## config.mk

```make
export PLATFORM = ihp-sg13g2
export DESIGN_NAME = updown_sweep_ctrl
export DESIGN_NICKNAME = d
export VERILOG_FILES = /design/src/rtl/updown_sweep_ctrl.sv
export SDC_FILE = /design/constraint.sdc
export NUM_CORES = 1
export LEC_CHECK = 0
export ABC_CLOCK_PERIOD_IN_PS = 2200
export BUFFER_PORTS_ARGS = -buffer_cell sg13g2_buf_4
export CAP_MARGIN = 40
export CORE_MARGIN = 25
export CORE_UTILIZATION = 53
export CTS_BUF_LIST = sg13g2_buf_8
export DETAILED_ROUTE_END_ITERATION = 10
export GPL_ROUTABILITY_DRIVEN = 0
export HOLD_SLACK_MARGIN = 0.1
export MAX_ROUTING_LAYER = Metal4
export PLACE_DENSITY = 0.8
export RECOVER_POWER = 50
export SLEW_MARGIN = 5
export SYNTH_ARGS = -nofsm -noshare
export SYNTH_HDL_FRONTEND = slang
export SYNTH_SLANG_ARGS = --single-unit
```

## constraint.sdc

```tcl
create_clock -name i_clk -period 2.2 [get_ports i_clk]
set_input_delay 0.11 -clock i_clk [delete_from_list [all_inputs] [get_ports i_clk]]
set_output_delay 0.11 -clock i_clk [all_outputs]
set_load 0.005 [all_outputs]
```

## src/rtl/updown_sweep_ctrl.sv

```systemverilog
// Sequencer for an 8-bit up/down counter: loads lo, then sweeps lo->hi->lo n times.
// Optional SWEEP_HOLD_EN adds an i_hold input that freezes the run in LOAD/UP/DOWN.
module updown_sweep_ctrl #(
  parameter int WIDTH   = 8,
  parameter int SWEEP_W = 4
) (
  input  logic               i_clk,
  input  logic               i_rst,
  input  logic               i_start,
  input  logic               i_abort,
`ifdef SWEEP_HOLD_EN
  input  logic               i_hold,
`endif
  input  logic [WIDTH-1:0]   i_lo,
  input  logic [WIDTH-1:0]   i_hi,
  input  logic [SWEEP_W-1:0] i_n_sweeps,
  input  logic [WIDTH-1:0]   i_count,
  output logic               o_cnt_load,
  output logic [WIDTH-1:0]   o_load_val,
  output logic               o_cnt_en,
  output logic               o_mode,
  output logic               o_busy,
  output logic               o_done,
  output logic               o_err,
  output logic [SWEEP_W-1:0] o_sweep_idx
);

  typedef enum logic [2:0] {
    S_IDLE = 3'd0,
    S_LOAD = 3'd1,
    S_UP   = 3'd2,
    S_DOWN = 3'd3,
    S_DONE = 3'd4
  } state_t;

  state_t             r_state;
  state_t             w_next;
  logic [WIDTH-1:0]   r_lo;
  logic [WIDTH-1:0]   r_hi;
  logic [SWEEP_W-1:0] r_n;
  logic [SWEEP_W-1:0] r_sweep_idx;
  logic               r_err;

  logic               w_hold;
  logic               w_go;
  logic               w_start_req;
  logic               w_start_ok;
  logic               w_at_hi;
  logic               w_at_lo;
  logic [SWEEP_W-1:0] w_idx_inc;
  logic               w_last;

`ifdef SWEEP_HOLD_EN
  assign w_hold = i_hold;
`else
  assign w_hold = 1'b0;
`endif

  // abort outranks start, so an aborted start is neither accepted nor rejected
  assign w_start_req = i_start && !i_abort;
  assign w_start_ok  = w_start_req && (i_lo < i_hi) && (i_n_sweeps != '0);
  assign w_go        = !w_hold && !i_abort;
  assign w_at_hi     = (i_count == r_hi);
  assign w_at_lo     = (i_count == r_lo);
  assign w_idx_inc   = r_sweep_idx + {{(SWEEP_W-1){1'b0}}, 1'b1};
  assign w_last      = (w_idx_inc == r_n);

  always_ff @(posedge i_clk) begin
    if (i_rst) begin
      r_state <= S_IDLE;
    end else begin
      r_state <= w_next;
    end
  end

  always_comb begin
    w_next = r_state;
    case (r_state)
      S_IDLE: if (w_start_ok) w_next = S_LOAD;
      S_LOAD: if (!w_hold) w_next = S_UP;
      S_UP:   if (!w_hold && w_at_hi) w_next = S_DOWN;
      S_DOWN: if (!w_hold && w_at_lo) w_next = w_last ? S_DONE : S_UP;
      S_DONE: w_next = S_IDLE;
      default: w_next = S_IDLE;
    endcase
    if (i_abort && (r_state != S_IDLE)) w_next = S_IDLE;
  end

  always_ff @(posedge i_clk) begin
    if (i_rst) begin
      r_lo        <= '0;
      r_hi        <= '0;
      r_n         <= '0;
      r_sweep_idx <= '0;
      r_err       <= 1'b0;
    end else begin
      r_err <= (r_state == S_IDLE) && w_start_req && !w_start_ok;
      if ((r_state == S_IDLE) && w_start_ok) begin
        r_lo        <= i_lo;
        r_hi        <= i_hi;
        r_n         <= i_n_sweeps;
        r_sweep_idx <= '0;
      end else if ((r_state == S_DOWN) && w_go && w_at_lo) begin
        r_sweep_idx <= w_idx_inc;
      end
    end
  end

  always_comb begin
    o_cnt_load = 1'b0;
    o_cnt_en   = 1'b0;
    o_mode     = 1'b0;
    o_done     = 1'b0;
    case (r_state)
      S_LOAD: o_cnt_load = w_go;
      S_UP: begin
        o_cnt_en = w_go;
        o_mode   = w_at_hi;
      end
      S_DOWN: begin
        // at lo the direction flips to up unless this was the final sweep
        o_cnt_en = w_go && !(w_at_lo && w_last);
        o_mode   = !w_at_lo;
      end
      S_DONE: o_done = !i_abort;
      default: ;
    endcase
    if (i_rst) begin
      o_cnt_load = 1'b0;
      o_cnt_en   = 1'b0;
      o_done     = 1'b0;
    end
  end

  assign o_busy      = (r_state != S_IDLE);
  assign o_err       = r_err;
  assign o_load_val  = r_lo;
  assign o_sweep_idx = r_sweep_idx;

endmodule

```

==> summary.txt, run 1 <==
Outcome
  – Run status: complete, no violations

Setup path
  – Worst path arrival time: 1.61 ns
  – R2R Path Start: r_state[0]
  – R2r setup slk: 0.61 ns
  – Critical path data required time: 2.22 ns
  – Worst setup path category: reg2reg
  – Crit end category: flop
  – Crit start category: flop
  – Reg2reg path depth: 6
  – Reg-to-Reg End: r_n[3]
  – Critical Path Fanout Max: 8

Power and ir drop
  – Pwr dens: ~270 nW/um^2
  – Static Leak: 125 nW
  – Reg power frac: 62.4%
  – Logic pwr share: between 10% and 20%
  – Pint: 0.000970 W
  – Maximum vdd ir drop: 1.96 mV
  – Clock network power share: 24.3%
  – Switching part of the total: 16.1%
  – Psw: 0.000187 W

GRT
  – First-pass GRT wire length: 10,100 um
  – GRT overflow: 0
  – Initial antenna violation count: 0
  – Largest net degree at the start of global routing: 9
  – Total Routing Usage GR: between 7 and 8%
  – Number of global-route vias before repair: 1,602

Synthesis
  – Most common cell in the netlist: nor2b_1
  – Post-synth top area share: 41.4%
  – Post-synth cell types: 26
  – Register area share after synthesis: 41.4%
  – Synth top area cells: dfrbpq_1 (41%), nor2b_1 (13%), mux2_1 (9.3%), xnor2_1 (6.6%), nor3_1 (3.6%)
  – Mapped Cells: 203
  – Main synth FF type: dfrbpq_1
  – Synth cell count leaders: nor2b_1 (47), dfrbpq_1 (28), mux2_1 (17)
  – Post-Syn Area: 3320 um^2
  – Syn Area/Cell: 16.3 um^2
  – Synth warn: 1
  – Post-synth top area cell: dfrbpq_1
  – Register bit total from synthesis: 28

STA
  – Final min period: about 1.6 ns
  – Unrepaired setup endpoints after global routing: false
  – Max-slew violation count: 0
  – Fmax: 631 MHz
  – Worst Tran Pin Value: roughly 0.38 ns
  – Final hold violation count: 0
  – Final cycle utilization of the critical path: between 70 and 80%
  – Setup-failing EPs final: 0
  – Setup WS post-layout: 0.614 ns
  – Hold_ws: around 0.18 ns
  – Max-fanout violation count: 0
  – Clk_skew: 0.00164 ns
  – Max_slew headroom: a little under nine tenths
  – Setup TNS Final: 0 ns

Drt
  – DR iter-0 viols: 74
  – First-pass iteration count of the detailed router: 4
  – Drt via density: 5.40
  – DRT Metal2 WL: 3620 um
  – Routed length on Metal4: 64 um
  – Wire per inst: 23.2 um
  – Antenna viol nets, final: 0
  – Metal3 routed WL: 2960 um
  – Drt drc: 0
  – Routed wire length: 6650 um
  – Vias: 1,549

Cells and area
  – Fillers: 276
  – Area Growth Syn to Fin: 30.3%
  – Reg area: 1370 um^2
  – Multi-input logic area: 1810 um^2
  – Final non-filler cell total: 287
  – N_diodes: 0
  – Nets@finish: 321
  – Final core utilization: between 70% and 80%
  – Share of post-route cells with drive strength above 1: 15.0%

Placement
  – Detailed Place HPWL: 5640 um
  – PortBufs: 49
  – Placed cell count: between 200 and 300
  – Worst Setup Slack post-DPL: 0.811 ns

Worst hold path
  – Hold path depth: 3
  – Worst hold path class: in2reg
  – Hold worst-path end: o_err
  – HP Start: i_start

Clock tree
  – CTS max path bufs: 2
  – CTS Sinks: 28
  – Worst-Skew Late Latency: 0.14 ns
  – CTS Hold Bufs: 0
  – CTS tree: done
  – Clock root buffer master: buf_8
  – Post-cts resize count: 0
  – Reg clk slew, reported paths: 0.03 ns
  – Num CTS Buffers: 5
  – Post-CTS Setup Bufs: 0
  – H-Tree Depth: 2

Floorplanning
  – Well Taps: 0
  – Die ar.: 16,700 um^2
  – Starting Density: approximately 56%
  – Boundary Pins: 50
  – Die W: 129 um
  – Die height: ~130 um
  – Core area: 5910 um^2
  – Rows: 20

Flow run
  – Max cap viols: 0
==> metrics by stage <==
stage	power (W)	cell area [um^2]
2_1_floorplan	0.000821	3510
3_3_place_gp	0.000883	4210
3_5_place_dp	0.000885	4210
4_1_cts	0.00117	4330
5_1_grt	0.00120	4320
6_report	0.00116	4320
==> registers in the layout, indices dropped and copies added (netlist names) <==
name,flops
r_state,3
o_err,1
r_n,4
r_hi,8
o_sweep_idx,4
o_load_val,8
==> cells by family after synthesis <==
logic type / Yosys count / synth area share, %
AND/OR/NAND/NOR: 106 / 29.4
flip-flops: 28 / 41.4
XOR/XNOR: 23 / 10.1
multiplexers: 21 / 11.7
buffers and inverters: 13 / 3.50
AO/OA/AOI/OAI: 11 / 3.72
other: 1 / 0.219
==> per-layer routing <==
| layer | global-route usage (%) | share of wire, % | vias to the layer above |
|---|---|---|---|
| Metal1 | - | - | 853 |
| Metal2 | 14.4 | 54 | 672 |
| Metal3 | 8.82 | 45 | 24 |
| Metal4 | 0 | 0.96 | 0 |
| Metal5 | - | 0 | - |
==> power by group through the flow <==
stage	Combinational (W)	Sequential [W]	Clock, W
2_1_floorplan	0.0000944	0.000727	0
3_3_place_gp	0.000154	0.000729	0
3_5_place_dp	0.000155	0.000729	0
4_1_cts	0.000156	0.000723	0.000289
5_1_grt	0.000169	0.000723	0.000304
6_report	0.000154	0.000722	0.000281
==> how the worst max path moves through the flow <==
stage                     startpoint        endpoint  slack (ns)  depth (start not counted)
after detailed placement  r_state[0]          r_n[3]        0.81                          6
after CTS                 r_state[0]  o_sweep_idx[3]        0.80                          7
after floorplan           r_state[1]   o_load_val[2]        1.13                          6
after global placement    r_state[0]         r_hi[5]        0.83                          6
after global routing      r_state[0]  o_sweep_idx[1]        0.45                          7
final                     r_state[0]          r_n[3]        0.61                          6
==> worst max-delay path, cell delays in order (launching register included) <==
cell and delay, ns:
dfrbpq_1 0.21, nor2_1 0.12, nand2b_1 0.18, nand2b_1 0.12, a21oi_1 0.31, buf_1 0.30
mux2_1 0.22
==> layout make-up <==
type                    instances  share of cell area [%]
repair buffers                 59                    18.1
tie cells                      28                    4.70
multi-input cells             161                    41.9
inverters                       6                   0.756
flip-flops and latches         28                    31.7
clock buffers                   5                    2.73
==> cells in the final DEF (no fill, tap or decap), types with 5 or more instances in the layout <==
master         count
nor2b_1           47
buf_4             34
dfrbpq_1          28
tiehi             28
mux2_1            17
xnor2_1           15
dlygate4sd2_1     15
nor3_1            13
nand2b_1          11
nor2_1            10
buf_1             10
xor2_1             8
nand4_1            7
inv_1              6
nor4_1             6
buf_8              5
No activity file was read; power rests on OpenSTA's default activity.
==> run 2, diff against run 1 <==
--- a/config.mk
+++ b/config.mk
@@ -5,17 +5,17 @@
 export SDC_FILE = /design/constraint.sdc
 export NUM_CORES = 1
 export LEC_CHECK = 0
-export ABC_CLOCK_PERIOD_IN_PS = 2200
+export ABC_CLOCK_PERIOD_IN_PS = 1300
 export BUFFER_PORTS_ARGS = -buffer_cell sg13g2_buf_4
 export CAP_MARGIN = 40
 export CORE_MARGIN = 25
-export CORE_UTILIZATION = 53
+export CORE_UTILIZATION = 50
 export CTS_BUF_LIST = sg13g2_buf_8
 export DETAILED_ROUTE_END_ITERATION = 10
 export GPL_ROUTABILITY_DRIVEN = 0
 export HOLD_SLACK_MARGIN = 0.1
 export MAX_ROUTING_LAYER = Metal4
-export PLACE_DENSITY = 0.8
+export PLACE_DENSITY = 0.79
 export RECOVER_POWER = 50
 export SLEW_MARGIN = 5
 export SYNTH_ARGS = -nofsm -noshare
==> constraint.sdc (replaced) <==
create_clock -name i_clk -period 1.3 [get_ports i_clk]
set_input_delay 0.065 -clock i_clk [delete_from_list [all_inputs] [get_ports i_clk]]
set_output_delay 0.065 -clock i_clk [all_outputs]
set_load 0.005 [all_outputs]
==> run 2 against run 1 <==
  * First-iteration DRC count decreased by 14%
  * Sequential share of layout area down 0.51 points
  * Global-route usage about the same
  * Design area grew 1.6%
  * Power up 71%
  * Clock power up 74%
  * Hold slack got worse by 0.056 ns
  * Non-clock buffer count increased by 8
  * Largest cell class unchanged
==> summary.txt, run 2 (same netlist as run 1, synthesis figures left out) <==
Clock tree
  – CTS max path bufs: 2 (unchanged)
  – CTS tree: done
  – Worst-Skew Late Latency: 0.15 ns (about the same)
  – Num CTS Buffers: 5 (unchanged)
  – Reg clk slew, reported paths: 0.03 ns (about the same)
  – Clock root buffer master: buf_8
  – H-Tree Depth: 2 (unchanged)
  – CTS Sinks: 28 (unchanged)

Cells and area
  – Nets@finish: 329 (+2.5%)
  – Commonest non-fill, non-tap cell in the layout: nor2b_1
  – Final cell area excluding filler cells: 4390 um^2 (+1.6%)
  – Area Growth Syn to Fin: 32.4%
  – Share of post-route cells with drive strength above 1: 15.9% (+0.95 points)
  – Most frequent cells in the layout: nor2b_1 (47), buf_4 (34), dfrbpq_1 (28), tiehi (28), mux2_1 (17)
  – Final core utilization: 68.6% (-4.4 points)
  – N_diodes: 0 (unchanged)

Placement
  – Worst Setup Slack post-DPL: 0.107 ns (-0.705 ns)
  – PortBufs: 49 (unchanged)
  – Detailed Place HPWL: 5890 um (+4.3%)
  – DP Area: 4250 um^2 (+0.90%)

Floorplanning
  – Die ar.: 17,300 um^2 (+3.7%)
  – Die W: 131 um (+1.8%)
  – Starting Density: 51.8% (-4.3 points)
  – Boundary Pins: 50 (unchanged)
  – Rows: 21 (+5.0%)
  – Core area: 6400 um^2 (+8.2%)
  – Well Taps: 0 (unchanged)
  – Die height: 131 um (+1.8%)

Setup path
  – Reg-to-Reg End: o_sweep_idx[1]
  – Crit start category: flop
  – Max stage delay cell, worst path: nor4_1
  – CP Launch Point: r_hi[4]
  – Worst path arrival time: 1.14 ns (-0.47 ns)
  – Critical path data required time: 1.24 ns (-0.98 ns)
  – Worst path top cell family by delay: simple AND/OR/NAND/NOR gates
  – R2r setup slk: 0.13 ns (-0.48 ns)
  – CP bufs+invs: 1 (unchanged)
  – CP cell instances: xor2_1, nor4_1, nand3_1, o21ai_1, and2_1, buf_4
  – R2R Path Start: r_state[0]
  – Critical Path Fanout Max: 2 (-6)
  – Crit end category: output pin
  – Reg2reg path depth: 7 (+1)
  – Worst setup path category: reg2out
  – Biggest cell delay along the critical path: 0.30 ns (about the same)

STA
  – Setup TNS Final: 0 ns (unchanged)
  – Setup-failing EPs final: 0 (unchanged)
  – Fmax: between 800 and 900 MHz
  – Max-slew violation count: 0 (unchanged)
  – Max_slew headroom: 87.5% (+2.4 points)
  – Final cycle utilization of the critical path: 92.8%
  – Clk_skew: 0.00291 ns (+0.00127 ns)
  – Setup WS post-layout: 0.0940 ns (-0.520 ns)
  – Final hold violation count: 0 (unchanged)
  – Worst Tran Pin Value: 0.314 ns (-0.0612 ns)
  – Final min period: 1.21 ns
  – Max-fanout violation count: 0 (unchanged)
  – Unrepaired setup endpoints after global routing: false

Power and ir drop
  – Tot Pwr: 0.00198 W (+71%)
  – Maximum vdd ir drop: 3.62 mV (+85%)
  – Pwr dens: 451 nW/um^2 (+68%)
  – Static Leak: 149 nW (+20%)

Worst hold path
  – Hold worst-path end: o_err
  – Hold path depth: 3 (unchanged)
  – Worst hold path class: in2reg
  – HP Start: i_start

Drt
  – Vias: 1,555 (+0.39%)
  – Wire per inst: 23.8 um (+2.6%)
  – Routed wire length: 7010 um (+5.4%)
  – DR iter-0 viols: 64 (-14%)
  – Drt drc: 0 (unchanged)
  – Antenna viol nets, final: 0 (unchanged)
  – Drt via density: 5.27 (-2.3%)
  – First-pass iteration count of the detailed router: 4 (unchanged)

Outcome
  – Run status: complete, no violations

Flow run
  – Max cap viols: 0 (unchanged)

GRT
  – GRT overflow: 0 (unchanged)
  – Total Routing Usage GR: 7.88% (+0.042 points)
  – Initial antenna violation count: 0 (unchanged)
  – Number of global-route vias before repair: 1,670 (+4.2%)
  – Largest net degree at the start of global routing: 9 (unchanged)
  – First-pass GRT wire length: 10,800 um (+7.0%)
==> run 2: worst max-delay path by stage <==
stage / to / depth (start not counted) / slack, ns
2_1_floorplan: o_load_val[2] / 6 / 0.23
3_3_place_gp: o_sweep_idx[0] / 8 / 0.10
3_5_place_dp: o_sweep_idx[1] / 5 / 0.11
4_1_cts: o_mode / 6 / 0.003
5_1_grt: o_sweep_idx[1] / 6 / 0.006
6_report: o_mode / 6 / 0.09
==> run 2: final cells by class <==
type,instances,area (um^2)
Timing Repair Buffer,67,849
Fill cell,332,2010
Clock buffer,5,118
Tie cell,28,203
Multi-Input combinational cell,161,1820
Sequential cell,28,1370
Inverter,6,32.7
==> run 2: report_power, final <==
part | internal [W] | switching, W
registers | 0.00121 | 0.0000147
clock network | 0.000284 | 0.000204
logic | 0.000156 | 0.000114
==> run 2: timing repair <==
action | CTS | global route
hold buffers | 1 | 0
setup buffers | 0 | 2
hold endpoints to repair | 1 | 0
resized for setup | 0 | 0
setup endpoints to repair | 0 | 2
==> run 2: worst min-delay path, delay by kind of cell <==
family        cells  cell delay [ns]
buf+inv           1             0.06
simple gates      2             0.11
==> run 2: metal layers <==
layer / GRT usage [%] / part of all wire (%) / wire length [um]
Metal2: 14.7 / 54 / 3820
Metal3: 8.69 / 44 / 3090
Metal4: 0 / 1.5 / 103
Metal5: - / 0 / 0
==> run 2: metrics by stage <==
stage | hold slack, ns | std cells
floorplan | 0.171 | 230
global placement | 0.228 | 287
detailed placement | 0.237 | 287
CTS | 0.109 | 293
global route | 0.110 | 295
finish | 0.126 | 295
==> run 3, diff against run 2 <==
--- a/config.mk
+++ b/config.mk
@@ -17,6 +17,7 @@
 export MAX_ROUTING_LAYER = Metal4
 export PLACE_DENSITY = 0.79
 export RECOVER_POWER = 50
+export SETUP_SLACK_MARGIN = 0.1
 export SLEW_MARGIN = 5
 export SYNTH_ARGS = -nofsm -noshare
 export SYNTH_HDL_FRONTEND = slang
==> run 3 against run 2 <==
  * Hold slack worse by 0.0045 ns
  * Wire length is 1.7% higher
  * Worst setup slack better by 0.041 ns
  * Design area rose by 1.3%
  * Critical path type unchanged
  * Largest power group unchanged
  * Highest routed layer unchanged
==> summary.txt, run 3 (same netlist as run 1, synthesis figures left out) <==
Outcome
  – Run status: complete, no violations

Setup path
  – Worst path arrival time: 1.10 ns (-0.04 ns)
  – Worst path top cell family by delay: simple AND/OR/NAND/NOR gates
  – Reg-to-Reg End: o_load_val[3]
  – Critical Path Fanout Max: 3 (+1)
  – CP bufs+invs: 1 (unchanged)
  – CP cell instances: xnor2_1, nand4_1, nor2_1, o21ai_1, and2_1, buf_4
  – Critical path data required time: 1.24 ns (about the same)
  – R2R Path Start: r_state[0]
  – Reg2reg path depth: 6 (-1)
  – Crit end category: output pin
  – Max stage delay cell, worst path: dfrbpq_1
  – Worst setup path category: reg2out
  – Biggest cell delay along the critical path: 0.24 ns (-0.06 ns)
  – Crit start category: flop
  – R2r setup slk: 0.14 ns (about the same)

STA
  – Max-fanout violation count: 0 (unchanged)
  – Final hold violation count: 0 (unchanged)
  – Max_slew headroom: 90.2% (+2.7 points)
  – Max-slew violation count: 0 (unchanged)
  – Clk_skew: 0.00313 ns (+0.000216 ns)
  – Final cycle utilization of the critical path: 89.6% (-3.2 points)
  – Worst Tran Pin Value: 0.246 ns (-0.0680 ns)
  – Fmax: 859 MHz (+3.5%)
  – Setup-failing EPs final: 0 (unchanged)
  – Setup TNS Final: 0 ns (unchanged)
  – Unrepaired setup endpoints after global routing: true
  – Final min period: 1.16 ns (-0.0412 ns)
  – Setup WS post-layout: 0.135 ns (+0.0412 ns)
  – Hold_ws: 0.122 ns (-0.00448 ns)

Cells and area
  – Commonest non-fill, non-tap cell in the layout: nor2b_1
  – Share of post-route cells with drive strength above 1: 19.3% (+3.3 points)
  – Nets@finish: 330 (+0.30%)
  – Final cell area excluding filler cells: 4450 um^2 (+1.3%)
  – Area Growth Syn to Fin: 34.2%
  – N_diodes: 0 (unchanged)
  – Most frequent cells in the layout: nor2b_1 (47), buf_4 (37), tiehi (28), dfrbpq_1 (27), mux2_1 (17)

GRT
  – Initial antenna violation count: 0 (unchanged)
  – Number of global-route vias before repair: 1,681 (+0.66%)
  – Total Routing Usage GR: 7.89% (+0.0080 points)
  – Largest net degree at the start of global routing: 9 (unchanged)
  – GRT overflow: 0 (unchanged)
  – First-pass GRT wire length: 10,900 um (+0.46%)

Clock tree
  – Num CTS Buffers: 5 (unchanged)
  – CTS max path bufs: 2 (unchanged)
  – Worst-Skew Late Latency: 0.15 ns (about the same)
  – CTS Sinks: 28 (unchanged)
  – Reg clk slew, reported paths: 0.03 ns (about the same)
  – H-Tree Depth: 2 (unchanged)
  – Clock root buffer master: buf_8
  – CTS tree: done

Placement
  – PortBufs: 49 (unchanged)
  – Detailed Place HPWL: 5890 um (unchanged)
  – DP Area: 4250 um^2 (unchanged)
  – Worst Setup Slack post-DPL: 0.107 ns (unchanged)

Power and ir drop
  – Static Leak: 147 nW (-1.3%)
  – Tot Pwr: 0.00199 W (+0.27%)
  – Maximum vdd ir drop: 4.94 mV (+36%)
  – Pwr dens: 446 nW/um^2 (-1.0%)

Floorplanning
  – Die W: 131 um (unchanged)
  – Rows: 21 (unchanged)
  – Starting Density: 51.8% (unchanged)
  – Die height: 131 um (unchanged)
  – Well Taps: 0 (unchanged)
  – Boundary Pins: 50 (unchanged)
  – Core area: 6400 um^2 (unchanged)
  – Die ar.: 17,300 um^2 (unchanged)

Worst hold path
  – Hold path depth: 3 (unchanged)
  – HP Start: i_start
  – Worst hold path class: in2reg
  – Hold worst-path end: o_err

Drt
  – First-pass iteration count of the detailed router: 4 (unchanged)
  – Wire per inst: 24.1 um (+1.4%)
  – Drt drc: 0 (unchanged)
  – Vias: 1,595 (+2.6%)
  – Drt via density: 5.39 (+2.2%)
  – DR iter-0 viols: 43 (-33%)
  – Antenna viol nets, final: 0 (unchanged)
  – Routed wire length: 7130 um (+1.7%)

Flow run
  – Max cap viols: 0 (unchanged)
[run 3: changes by cell type in the layout (fill, tap and decap cells not counted)]
cell and change:
nor4_1 -3, nor4_2 +3, nor3_1 -2, dlygate4sd2_1 -3, dfrbpq_1 -1, dfrbpq_2 +1, buf_4 +3, buf_2 +1
nor3_2 +2
[run 3: metal layers]
metal	vias to the layer above	part of all wire [%]	GRT usage [%]	wire, um
Metal5	-	0	-	0
Metal2	683	54	14.8	3840
Metal1	872	-	-	-
Metal4	0	2.7	0	193
Metal3	40	43	8.63	3100
[run 3: where the power goes]
| part | total (W) | switching [W] | internal [W] |
|---|---|---|---|
| Sequential | 0.00122 | 0.0000150 | 0.00121 |
| Combinational | 0.000274 | 0.000117 | 0.000157 |
| Clock | 0.000490 | 0.000205 | 0.000284 |
| Total | 0.00199 | 0.000337 | 0.00165 |
[run 3: worst reg2reg max path, stage by stage (launching register included)]
cell and delay (ns):
dfrbpq_1 0.22, nor2_1 0.11, nand2b_1 0.10, nand2b_1 0.11, a21oi_2 0.10, buf_1 0.20
mux2_1 0.20
[run 3: worst max path at each step]
stage	from	to	slack, ns	cells after the start
3_3_place_gp	i_hi[2]	o_sweep_idx[0]	0.10	8
4_1_cts	o_load_val[1]	o_sweep_idx[1]	0.12	6
3_5_place_dp	o_load_val[0]	o_sweep_idx[1]	0.11	5
2_1_floorplan	r_state[1]	o_load_val[2]	0.23	6
6_report	o_load_val[0]	o_mode	0.14	6
5_1_grt	o_load_val[0]	o_mode	0.05	6
[run 3: timing repair]
action	CTS	global route
endpoints found under the setup margin	3	13
hold buffers	1	0
endpoints found under the hold margin	1	0
gates resized for setup	2	7
pin swaps	4	8
setup buffers	3	0
[run 3: cell type report]
type                    count  area [um^2]
clock buffers               5          118
fillers                   326         1950
inverters                   6         32.7
multi-input cells         161         1870
flip-flops and latches     28         1370
tie cells                  28          203
repair buffers             68          858
[run 3: per-stage QoR]
step | instances | utilization (%)
6_report | 296 | 69.5
5_1_grt | 296 | 69.5
4_1_cts | 296 | 69.1
3_5_place_dp | 287 | 66.4
3_3_place_gp | 287 | 66.4
2_1_floorplan | 230 | -
